==> src/rtl/bp_pkg.sv <==
// Shared types and helpers for the gshare branch predictor.
// Holds the controller state encoding and the counter step function.
package bp_pkg;

  typedef enum logic {
    BP_INIT,
    BP_RUN
  } bp_state_t;

  // Saturating +/-1 on a counter of 'bits' width (bits <= 32).
  function automatic logic [31:0] sat_step(
    input logic [31:0] ctr,
    input logic        up,
    input int unsigned bits
  );
    logic [31:0] max_v;
    max_v = (bits >= 32) ? 32'hFFFF_FFFF
                         : ((32'd1 << bits) - 32'd1);
    if (up)
      return (ctr >= max_v) ? max_v : ctr + 32'd1;
    return (ctr == 32'd0) ? 32'd0 : ctr - 32'd1;
  endfunction

endpackage

==> src/rtl/bp_counter_table.sv <==
// BHT: flop array of saturating counters.
// One async read port, one sync write port (init or training).
module bp_counter_table
  import bp_pkg::*;
#(
  parameter int IDX_BITS = 8,
  parameter int CTR_BITS = 2
) (
  input  logic                clk,
  input  logic                init_en,
  input  logic [IDX_BITS-1:0] init_idx,
  input  logic                upd_en,
  input  logic [IDX_BITS-1:0] upd_idx,
  input  logic                upd_up,
  input  logic [IDX_BITS-1:0] rd_idx,
  output logic [CTR_BITS-1:0] rd_ctr
);

  localparam int SIZE = 1 << IDX_BITS;
  localparam logic [CTR_BITS-1:0] WEAK_NT =
    CTR_BITS'((1 << (CTR_BITS - 1)) - 1);

  logic [CTR_BITS-1:0] mem [SIZE];

  logic                wr_en;
  logic [IDX_BITS-1:0] wr_idx;
  logic [CTR_BITS-1:0] wr_data;

  // Read sees the pre-write value within the cycle.
  assign rd_ctr = mem[rd_idx];

  // Select the single write: init fill or a trained counter.
  always_comb begin
    wr_en   = 1'b0;
    wr_idx  = '0;
    wr_data = '0;
    unique case (1'b1)
      init_en: begin
        wr_en   = 1'b1;
        wr_idx  = init_idx;
        wr_data = WEAK_NT;
      end
      upd_en: begin
        wr_en   = 1'b1;
        wr_idx  = upd_idx;
        wr_data = CTR_BITS'(sat_step(
          32'(mem[upd_idx]), upd_up, CTR_BITS));
      end
      default: ;
    endcase
  end

  // Counter storage; contents are defined by the init sweep.
  always_ff @(posedge clk) begin
    if (wr_en)
      mem[wr_idx] <= wr_data;
  end

endmodule

==> src/rtl/gshare_predictor_v2.sv <==
// gshare direction predictor: IF-side lookup, EX-side training.
// Speculative GHR with snapshot repair on mispredict.
module gshare_predictor_v2
  import bp_pkg::*;
#(
  parameter int IDX_BITS = 8,
  parameter int GHR_BITS = 8,
  parameter int CTR_BITS = 2,
  parameter int PC_SHIFT = 2
) (
  input  logic                clk,
  input  logic                reset_n,
  input  logic                pred_valid,
  input  logic [31:0]         pred_pc,
  output logic                pred_taken,
  output logic [IDX_BITS-1:0] pred_idx,
  output logic [GHR_BITS-1:0] pred_ghr,
  output logic                ready,
  input  logic                upd_valid,
  input  logic [IDX_BITS-1:0] upd_idx,
  input  logic [GHR_BITS-1:0] upd_ghr,
  input  logic                upd_taken,
  input  logic                upd_mispredict,
  output logic [31:0]         mispred_cnt
);

  localparam int BHT_SIZE = 1 << IDX_BITS;

  bp_state_t           state_q;
  bp_state_t           state_d;
  logic [IDX_BITS-1:0] init_ptr;
  logic [GHR_BITS-1:0] spec_ghr;
  logic [IDX_BITS-1:0] ghr_ext;
  logic [CTR_BITS-1:0] rd_ctr;
  logic                run;
  logic                repair;
  logic                unused_bits;

  assign run    = (state_q == BP_RUN);
  assign repair = run && upd_valid && upd_mispredict;
  assign ready  = run;

  assign unused_bits = ^{pred_pc[31:IDX_BITS+PC_SHIFT],
                         pred_pc[PC_SHIFT-1:0],
                         upd_ghr[GHR_BITS-1]};

  // Zero-extend the history to the index width.
  always_comb begin
    ghr_ext = '0;
    ghr_ext[GHR_BITS-1:0] = spec_ghr;
  end

  assign pred_idx =
    pred_pc[IDX_BITS+PC_SHIFT-1:PC_SHIFT] ^ ghr_ext;
  assign pred_ghr   = spec_ghr;
  assign pred_taken = run & rd_ctr[CTR_BITS-1];

  // Controller state register.
  always_ff @(posedge clk or posedge reset_n) begin
    if (reset_n)
      state_q <= BP_INIT;
    else
      state_q <= state_d;
  end

  // Leave INIT after the last entry has been written.
  always_comb begin
    state_d = state_q;
    unique case (state_q)
      BP_INIT:
        if (init_ptr == IDX_BITS'(BHT_SIZE - 1))
          state_d = BP_RUN;
      BP_RUN: ;
      default: state_d = BP_INIT;
    endcase
  end

  // Init sweep pointer, one entry per cycle.
  always_ff @(posedge clk or posedge reset_n) begin
    if (reset_n)
      init_ptr <= '0;
    else if (!run)
      init_ptr <= init_ptr + IDX_BITS'(1);
  end

  // Speculative history; a repair beats a same-cycle shift.
  always_ff @(posedge clk or posedge reset_n) begin
    if (reset_n)
      spec_ghr <= '0;
    else if (repair)
      spec_ghr <= {upd_ghr[GHR_BITS-2:0], upd_taken};
    else if (run && pred_valid)
      spec_ghr <= {spec_ghr[GHR_BITS-2:0], pred_taken};
  end

  // Saturating mispredict statistic.
  always_ff @(posedge clk or posedge reset_n) begin
    if (reset_n)
      mispred_cnt <= '0;
    else if (repair && mispred_cnt != '1)
      mispred_cnt <= mispred_cnt + 32'd1;
  end

  bp_counter_table #(
    .IDX_BITS(IDX_BITS),
    .CTR_BITS(CTR_BITS)
  ) u_bht (
    .clk     (clk),
    .init_en (!run),
    .init_idx(init_ptr),
    .upd_en  (run && upd_valid),
    .upd_idx (upd_idx),
    .upd_up  (upd_taken),
    .rd_idx  (pred_idx),
    .rd_ctr  (rd_ctr)
  );

endmodule

==> config.mk <==
export PLATFORM = asap7
export DESIGN_NAME = gshare_predictor_v2
export DESIGN_NICKNAME = d
export VERILOG_FILES = /design/src/rtl/bp_pkg.sv /design/src/rtl/bp_counter_table.sv /design/src/rtl/gshare_predictor_v2.sv
export SDC_FILE = /design/constraint.sdc
export NUM_CORES = 1
export LEC_CHECK = 0
export ABC_AREA = 1
export BUFFER_PORTS_ARGS = -buffer_cell BUFx2_ASAP7_75t_R
export CORE_MARGIN = 1.2
export CORE_UTILIZATION = 56
export CORNER = WC
export DETAILED_ROUTE_END_ITERATION = 16
export PLACE_DENSITY = 0.75
export SLEW_MARGIN = 20
export SYNTH_ARGS = -nofsm -noshare
export SYNTH_HDL_FRONTEND = slang
export SYNTH_HIERARCHICAL = 1
export SYNTH_MINIMUM_KEEP_SIZE = 0
export SYNTH_SLANG_ARGS = --single-unit
==> constraint.sdc <==
# times in ps, capacitances in fF
create_clock -name clk -period 1965 [get_ports clk]
set_input_delay 393 -clock clk [delete_from_list [all_inputs] [get_ports clk]]
set_output_delay 393 -clock clk [all_outputs]
set_load 0.5 [all_outputs]
==> metrics.md, run 1 <==
| Metric | Value |
|---|---|
| Initial core utilization | 56.8% |
| Iter 0 DRT Violations | 411 |
| Final hold viol count | 0 |
| Power per cell area | 1020 nW/um^2 |
| Tot Pwr | approximately 0.00054 W |
| HPWL Detailed | 7010 um |
| Pre-CTS setup slack | between 400 and 500 ps |
| Residual DRC | 0 |
| Vias in the first global route | ~32k |
| Leakage power | 6450 nW |
| GP Congestion | 0.571 |
| Critical-path cell list | BUFx2, XNOR2x2, BUFx2, BUFx3, NOR2x1, AO21x1, AO21x1, OAI21x1, OAI22x1, NAND2x1, AO21x1, AOI21x1, OAI21x1, NAND2x1, AND2x2, BUFx2 |
| Clock Latency Late Sink | 135 ps |
| I/O pins | 104 |
| DRT Pass-1 Iters | 4 |
| Total CTS buffers | 35 |
| Hold slack | 95.8 ps |
| Maximum root-to-sink buffer count | 3 |
| Unrepaired setup endpoints after global routing | false |
| Routed wire per std cell | 2.51 um |
| PnR worst setup slack | ~380 ps |
| # clock sinks | ~560 |
| Fillers | 4969 |
| Crit path buf inv count | 4 |
| Slowest stage cell, crit path | BUFx2 |
| Worst-Margin Slew | 276 ps |
| Hold-fix buffers, CTS | 0 |
| Setup crit start kind | input port |
| Fmax achieved | 0.630 GHz |
| Antenna cells | 0 |
| NumNets Final | 4356 |
| Max-Cap Viols | 0 |
| Slew headroom | 13.9% |
| Worst Path Max Fanout | 44 |
| CTS tree | built |
| Post-CTS Resized | 0 |
| TNS Setup | 0 ps |
| Die extent in y | 33.0 um |
| Fin util | 57.1% |
| Syn-to-layout area delta | 0.425% |
| CP Data Arrival Time | ~1200 ps |
| Root Buffer | BUFx8 |
| Max-slew violation count | 0 |
| First-pass GRT wire length | 17300 um |
| Die width | roughly 33 um |
| Footprint of the multi-input gates | around 300 sq um |
| Final worst path period share | 80.8% |
| Max IR drop VDD | 783 uV |
| Share of layout cells above drive strength 1 | 16.7% |
| Post-CTS Setup Bufs | 0 |
| Worst Setup End Kind | output pin |
| Clk slew on worst S/H paths | between 20 and 25 ps |
| Worst path max stage delay | roughly 130 ps |
| Avg Inst Size Synth | between 0.1 and 0.15 sq um |
| Cells after Synth | around 4.4k |
| Clock skew | 14.3 ps |
| Routed Antenna Nets | 0 |
| Buffers on Ports | a little under 80 |
| Largest net degree at the start of global routing | 75 |
| Outcome | complete, no violations |
| Tot GR Track Use | 12.6% |
| Register area | ~170 sq um |
| Core area | 924 sq um |
| Critical Path RT | 1572 ps |
| Grt total ovfl | 0 |
| Post-layout min period | ~1600 ps |
| H-Tree Depth | 2 |
| Synth warn | 33 |
| Std cell rows | 112 |
| Mapped Area | 525 sq um |
| Die ar. | 1090 sq um |
| CP Class | in -> out |
| Routed wire length | ~12000 um |
| Worst path top cell family by delay | buffers and inverters |
| Hold Path Class | reg -> reg |
| Vias/cell | approximately 7.7 |
| Via count | 35.6k |
| Setup Viol. Count Final | 0 |
==> final timing paths <==
path,from,end,slack (ps),depth (start not counted)
max,pred_pc[2],pred_taken,378,16
min,mispred_cnt[31]$_DFFE_PP0P_,mispred_cnt[31]$_DFFE_PP0P_,96,1
max reg2reg,pred_ghr[0]$_DFFE_PP0P_,pred_ghr[0]$_DFFE_PP0P_,1060,15
min reg2reg,mispred_cnt[31]$_DFFE_PP0P_,mispred_cnt[31]$_DFFE_PP0P_,96,1
max in group asynchronous,reset_n,mispred_cnt[26]$_DFFE_PP0P_,1500,3
min in group asynchronous,reset_n,pred_ghr[5]$_DFFE_PP0P_,286,2
==> through the flow <==
step / area (sq um) / std cells
3_3_place_gp: 511 / 4536
3_5_place_dp: 512 / 4542
5_1_grt: 528 / 4608
4_1_cts: 526 / 4604
2_1_floorplan: 527 / 4441
6_report: 528 / 4608
==> sequential cells by signal (all words and copies together), names as in the netlist <==
register / count
init_ptr: 8
u_bht/mem: 512
mispred_cnt: 32
pred_ghr: 8
ready: 1
==> metal layers <==
layer  GRT usage, %  part of all wire [%]  up-vias  wire [um]
M3             25.4                    48     2129       5500
M1                -                     -    13700          -
M5             1.64                   1.7        0        196
M6                0                     0        0          0
M7                0                     0        -          0
M4             2.61                    12      126       1420
M2             31.5                    38    19600       4440
==> placed cells by master (no fill, tap or decap), types with 3 or more instances in the layout <==
master and instances:
XOR2x2 25, INVx2 8, BUFx16f 31, NOR2x1 805, XNOR2x2 10, BUFx4f 7
BUFx8 9, BUFx2 94, AO221x1 4, TIEHIx1 49, NAND3x1 11, BUFx10 9
NAND2x1 232, AND3x1 19, AND2x2 322, INVx4 3, NAND2x2 7, AOI21x1 729
NOR2x2 7, BUFx5 16, DFFASRHQNx1 49, AO22x1 8, OA211x2 12, OAI22x1 5
INVx3 7, BUFx24 3, DFFHQNx1 512, OA22x2 4, AO21x1 300, OR3x1 8
OAI21x1 236, BUFx3 6, INVx1 586, AOI211x1 44, BUFx6f 7, OA21x2 129
NOR3x1 5
==> report_power, final <==
| part | switching, W | internal [W] |
|---|---|---|
| registers | 0.0000000288 | 0.000258 |
| logic | 0.0000382 | 0.0000221 |
| clock network | 0.0000971 | 0.000115 |
==> area by class of cell <==
| cell class | count | area share (%) |
|---|---|---|
| Clock buffer | 54 | 2.59 |
| Clock inverter | 8 | 0.133 |
| Inverter | 600 | 5.07 |
| Multi-Input combinational cell | 2926 | 56.1 |
| Sequential cell | 561 | 31.8 |
| Tap cell | 281 | 1.55 |
| Tie cell | 49 | 0.406 |
| Timing Repair Buffer | 129 | 2.33 |
Power figures use the tool's default switching activity.
==> run 2, diff against run 1 <==
Settings changed: PLACE_DENSITY 0.75 to 0.78.
Clock period 1965 ps to 1270 ps, I/O delays scaled along.
==> metrics.md, run 2 (synthesis gave the netlist of run 1 again) <==
| Metric | Value |
|---|---|
| Syn-to-layout area delta | 0.563% |
| Tot GR Track Use | 12.6% (+0.031 points) |
| DRT Pass-1 Iters | 4 (unchanged) |
| Fillers | 4832 (-2.8%) |
| Die extent in y | 33.0 um (unchanged) |
| TNS Setup | 0 ps (unchanged) |
| Most frequent cells in the layout | NOR2x1, AOI21x1, INVx1, DFFHQNx1, AND2x2 |
| Core area | 924 sq um (unchanged) |
| Tot Pwr | 0.000833 W (+55%) |
| Setup crit start kind | input port |
| Iter 0 DRT Violations | 592 (+44%) |
| Outcome | complete, no violations |
| Largest register FFs | 512 (unchanged) |
| CP Class | in -> out |
| Post-CTS Resized | 0 (unchanged) |
| Crit path buf inv count | 3 (-1) |
| Top reg by flops | u_bht/mem |
| Root Buffer | BUFx8 |
| Residual DRC | 0 (unchanged) |
| Worst path max stage delay | 91 ps (-39 ps) |
| Max IR drop VDD | 993 uV (+27%) |
| Grt total ovfl | 0 (unchanged) |
| Clk slew on worst S/H paths | 22 ps (about the same) |
| Slowest stage cell, crit path | BUFx5 |
| Top flop regs | u_bht/mem: 512 flops, mispred_cnt: 32 flops |
| Post-CTS Setup Bufs | 0 (unchanged) |
| Fmax achieved | 0.900 GHz |
| Routed wire length | 11600 um (+0.26%) |
| First-pass GRT wire length | 17400 um (+0.42%) |
| # clock sinks | 561 (unchanged) |
| Critical Path RT | 1016 ps (-556 ps) |
| Initial core utilization | 56.8% (unchanged) |
| Commonest non-fill, non-tap cell in the layout | NOR2x1 |
| Antenna cells | 0 (unchanged) |
| H-Tree Depth | 2 (unchanged) |
| Post-layout min period | ~1100 ps |
| GP Congestion | 0.573 (+0.23%) |
| Unrepaired setup endpoints after global routing | false |
| Leakage power | 6450 nW (about the same) |
| Largest net degree at the start of global routing | 104 (+39%) |
| Std cell rows | 112 (unchanged) |
| Clock Latency Late Sink | 137 ps (+2 ps) |
| CP Data Arrival Time | 857 ps (-337 ps) |
| Max-Cap Viols | 0 (unchanged) |
| Share of layout cells above drive strength 1 | 16.8% (+0.12 points) |
| Hold Path Class | reg -> reg |
| Total CTS buffers | 34 (-2.9%) |
| CTS tree | built |
| Worst Setup End Kind | output pin |
| Worst Path Max Fanout | 48 (+9.1%) |
| Maximum root-to-sink buffer count | 3 (unchanged) |
| Setup Viol. Count Final | 0 (unchanged) |
| Die width | 33.0 um (unchanged) |
| Worst path top cell family by delay | compound AO/OA/AOI/OAI gates |
| Clock skew | 17.2 ps (+2.92 ps) |
| Worst-Margin Slew | 279 ps (+3.49 ps) |
| Hold-fix buffers, CTS | 0 (unchanged) |
| Via count | 35.7k (+0.35%) |
| Most used cell, CP | AO21x1 |
| Max-slew violation count | 0 (unchanged) |
| Vias/cell | 7.74 (+0.22%) |
| Vias in the first global route | 31.8k (+0.37%) |
| Final worst path period share | 87.5% |
| Slew headroom | 12.8% (-1.1 points) |
| NumNets Final | 4363 (+0.16%) |
| Die ar. | 1090 sq um (unchanged) |
| HPWL Detailed | 7040 um (+0.53%) |
| Power per cell area | 1580 nW/um^2 (+55%) |
| Final hold viol count | 0 (unchanged) |
| Critical-path cell list | BUFx2, XNOR2x2, BUFx5, NOR2x1, AO21x1, AO21x1, OAI21x1, OAI22x1, NAND2x1, AO21x1, AOI21x1, OAI21x1, NAND2x1, AND2x2, BUFx2 |
| Buffers on Ports | 78 (unchanged) |
| I/O pins | 104 (unchanged) |
| Routed Antenna Nets | 0 (unchanged) |
| Routed wire per std cell | 2.51 um (+0.13%) |
[run 2: cell types whose count changed in the layout (fill, tap and decap cells not counted), sizes merged]
| cell | previous run | this run |
|---|---|---|
| CKINVDC | 0 | 1 |
| INV | 608 | 602 |
| BUF | 183 | 194 |
[run 2: report_power, final]
part | switching, W | internal, W | total (W) | leakage [nW]
combinational | 0.0000599 | 0.0000348 | 0.0000994 | 4720
sequential | 0.0000000435 | 0.000398 | 0.000400 | 1430
clock | 0.000150 | 0.000184 | 0.000334 | 310
[run 2: metal layers]
| metal | share of wire, % | wire (um) | GRT usage, % | vias up |
|---|---|---|---|---|
| M6 | 0 | 0 | 0 | 0 |
| M4 | 12 | 1440 | 2.82 | 140 |
| M5 | 1.3 | 155 | 1.29 | 4 |
| M2 | 38 | 4400 | 31.3 | 19700 |
| M1 | - | - | - | 13700 |
| M3 | 48 | 5600 | 25.8 | 2172 |
| M7 | 0 | 0 | 0 | - |
[run 2: through the flow]
stage | cells | area, sq um | hold slack [ps] | util [%] | setup slack [ps]
6_report | 4614 | 528 | 93.9 | 57.2 | 159
5_1_grt | 4614 | 528 | 98.4 | 57.2 | 150
4_1_cts | 4612 | 528 | 93.6 | 57.1 | 174
3_5_place_dp | 4552 | 513 | 93.5 | 55.5 | 176
3_3_place_gp | 4552 | 513 | 90.7 | 55.5 | 177
2_1_floorplan | 4441 | 527 | 86.3 | - | 327
[run 2: cell type report]
cell class	instances	area, sq um	share of cell area [%]
Timing Repair Buffer	137	12.5	2.37
Multi-Input combinational cell	2926	296	56.0
Clock buffer	57	14.3	2.70
Inverter	600	26.8	5.07
Tie cell	49	2.14	0.406
Sequential cell	561	168	31.8
Tap cell	281	8.19	1.55
Clock inverter	3	0.598	0.113
[run 2: path summary, 6_finish.rpt]
check                                            start                           to  slack [ps]  depth (start not counted)
hold reg to reg            mispred_cnt[31]$_DFFE_PP0P_  mispred_cnt[31]$_DFFE_PP0P_          94                          1
hold / removal             mispred_cnt[31]$_DFFE_PP0P_  mispred_cnt[31]$_DFFE_PP0P_          94                          1
min in group asynchronous                      reset_n   mispred_cnt[6]$_DFFE_PP0P_         146                          2
setup / recovery                            pred_pc[2]                   pred_taken         159                         15
max in group asynchronous                      reset_n   mispred_cnt[0]$_DFFE_PP0P_         944                          3
setup reg to reg               pred_ghr[1]$_DFFE_PP0P_      pred_ghr[0]$_DFFE_PP0P_         548                         14
==> run 3, diff against run 2 <==
Settings changed: CORE_ASPECT_RATIO set to 0.5.
==> metrics.md, run 3 (synthesis gave the netlist of run 1 again) <==
| Metric | Value |
|---|---|
| Power per cell area | 1630 nW/um^2 (+3.2%) |
| Sw Pwr | 0.000206 W (-1.6%) |
| Vias/cell | 7.98 (+3.2%) |
| Commonest non-fill, non-tap cell in the layout | NOR2x1 |
| Post-placement cell count | 4482 (-1.5%) |
| Grt total ovfl | 0 (unchanged) |
| Worst Path Max Fanout | 37 (-23%) |
| Via count | 36.2k (+1.5%) |
| Worst reg2reg startpoint | ready$_DFF_PP0_ |
| Share of power burned in registers | 46.5% (-1.5 points) |
| Total CTS buffers | 29 (-15%) |
| CP Data Arrival Time | 890 ps (+33 ps) |
| Initial core utilization | 56.9% (+0.10 points) |
| Worst Setup End Kind | output pin |
| Die ar. | 1100 sq um (+0.82%) |
| Most frequent cells in the layout | NOR2x1, AOI21x1, INVx1, DFFHQNx1, AND2x2 |
| Post-CTS Setup Bufs | 0 (unchanged) |
| Tot Pwr | 0.000859 W (+3.1%) |
| Reg2Reg Depth | 7 (-7) |
| Most used cell, CP | AO21x1 |
| Worst path max stage delay | 75 ps (-17 ps) |
| Syn-to-layout area delta | 0.447% |
| Leakage power | 6490 nW (+0.64%) |
| Hold Startpoint | mispred_cnt[31]$_DFFE_PP0P_ |
| Final worst path period share | 90.1% (+2.6 points) |
| Tot GR Track Use | 12.8% (+0.20 points) |
| HPWL Detailed | 7690 um (+9.2%) |
| Unrepaired setup endpoints after global routing | false |
| Hold path depth | 1 (unchanged) |
| Core area | 923 sq um (-0.18%) |
| Largest register FFs | 512 (unchanged) |
| Routed wire length | 12100 um (+4.2%) |
| Post-CTS Resized | 0 (unchanged) |
| Routed Antenna Nets | 0 (unchanged) |
| Vias in the first global route | 32.6k (+2.4%) |
| Setup crit start kind | input port |
| Max-slew violation count | 0 (unchanged) |
| PnR worst setup slack | 126 ps (-32.8 ps) |
| Post-layout min period | 1144 ps (+32.8 ps) |
| Fmax achieved | 0.874 GHz (-2.9%) |
| Hold-fix buffers, CTS | 0 (unchanged) |
| Critical Path RT | 1016 ps (about the same) |
| Top reg by flops | u_bht/mem |
| CP Class | in -> out |
| NumNets Final | 4371 (+0.18%) |
| Top flop regs | u_bht/mem: 512 flops, mispred_cnt: 32 flops |
| Maximum root-to-sink buffer count | 3 (unchanged) |
| # clock sinks | 561 (unchanged) |
| Buffers on Ports | 78 (unchanged) |
| Sw Ratio | 24.0% (-1.1 points) |
| CTS tree | built |
| Clock power frac | 41.8% (+1.7 points) |
| Critical-path cell list | BUFx2, XNOR2x2, INVx4, BUFx6f, BUFx6f, AO21x1, AO21x1, AO21x1, AOI21x1, OA21x2, OAI21x1, AOI21x1, OAI21x1, NAND2x1, AND2x2, BUFx2 |
| Clock Latency Late Sink | 125 ps (-12 ps) |
| First-pass GRT wire length | 18000 um (+3.5%) |
| GP Congestion | 0.585 (+2.1%) |
| Worst reg-to-reg setup slack | 501 ps (-47 ps) |
| Largest net degree at the start of global routing | 77 (-26%) |
| Setup Viol. Count Final | 0 (unchanged) |
| Antenna cells | 0 (unchanged) |
| H-Tree Depth | 1 (-1) |
| Outcome | complete, no violations |
| Routed wire per std cell | 2.66 um (+6.0%) |
| Worst-Margin Slew | 252 ps (-26.8 ps) |
| Share of layout cells above drive strength 1 | 16.9% (+0.073 points) |
| Finished Layout Cells | 4536 (-1.7%) |
| Iter 0 DRT Violations | 630 (+6.4%) |
| Std cell rows | 79 (-29%) |
| Die extent in y | 24.1 um (-27%) |
| Die width | 45.7 um (+38%) |
| I/O pins | 104 (unchanged) |
| Clk slew on worst S/H paths | 23 ps (about the same) |
| Clock skew | 17.4 ps (+0.233 ps) |
| Pre-CTS setup slack | 150 ps (-26.0 ps) |
| Hold Path Class | reg -> reg |
| Max-Cap Viols | 0 (unchanged) |
| Combinational power share | 11.7% (-0.2 points) |
| Pint | 0.000646 W (+4.7%) |
| Root Buffer | BUFx16f |
| Max IR drop VDD | 1300 uV (+31%) |
| Residual DRC | 0 (unchanged) |
| TNS Setup | 0 ps (unchanged) |
| Slowest stage cell, crit path | BUFx6f |
| DRT Pass-1 Iters | 4 (unchanged) |
| Reg2Reg Capture Point | mispred_cnt[17]$_DFFE_PP0P_ |
| Slew headroom | 21.2% (+8.4 points) |
| Hold Path End | mispred_cnt[31]$_DFFE_PP0P_ |
| Final hold viol count | 0 (unchanged) |
[run 3: cell types whose count changed in the layout (fill, tap and decap cells not counted), sizes merged]
cell and change:
BUF +3, INV +3, CKINVDC -1
[run 3: critical path, delay by kind of cell]
kind / cells / cell delay (ps)
buf+inv: 5 / 241
compound gates: 8 / 229
simple gates: 2 / 72
xor+xnor: 1 / 71
[run 3: worst max-delay path by stage]
stage | start | end | slack [ps] | cells past startpoint
2_1_floorplan | pred_pc[2] | pred_taken | 327 | 14
3_3_place_gp | pred_pc[2] | pred_taken | 148 | 16
3_5_place_dp | pred_pc[2] | pred_taken | 150 | 16
4_1_cts | pred_pc[2] | pred_taken | 150 | 16
5_1_grt | pred_pc[2] | pred_taken | 124 | 16
6_report | pred_pc[2] | pred_taken | 126 | 16
[run 3: layer usage]
metal | global-route usage, % | routed length, um
M7 | 0 | 0
M6 | 0 | 0
M5 | 1.25 | 186
M4 | 3.42 | 1700
M3 | 26.4 | 5810
M2 | 31.1 | 4380
[run 3: metrics by stage]
step,area [sq um],util [%],hold WS [ps]
floorplan,527,-,86.3
global placement,512,55.5,90.6
detailed placement,512,55.5,92.1
CTS,527,57.2,92.4
global route,528,57.2,95.0
finish,528,57.2,94.6
[run 3: area by class of cell]
class,instances,area [sq um]
sequential,561,168
timing repair buffer,150,13.4
inverter,600,26.7
fill,4533,395
tap,198,5.77
clock inverter,5,0.379
clock buffer,47,15.5
multi-input combinational,2926,296
tie,49,2.14
[run 3: power groups by stage]
stage	clock (W)	combinational, W	sequential [W]
2_1_floorplan	0	0.0000884	0.000413
3_3_place_gp	0	0.0000980	0.000413
3_5_place_dp	0	0.0000985	0.000413
4_1_cts	0.000358	0.0000987	0.000400
5_1_grt	0.000370	0.000103	0.000399
6_report	0.000359	0.000100	0.000400
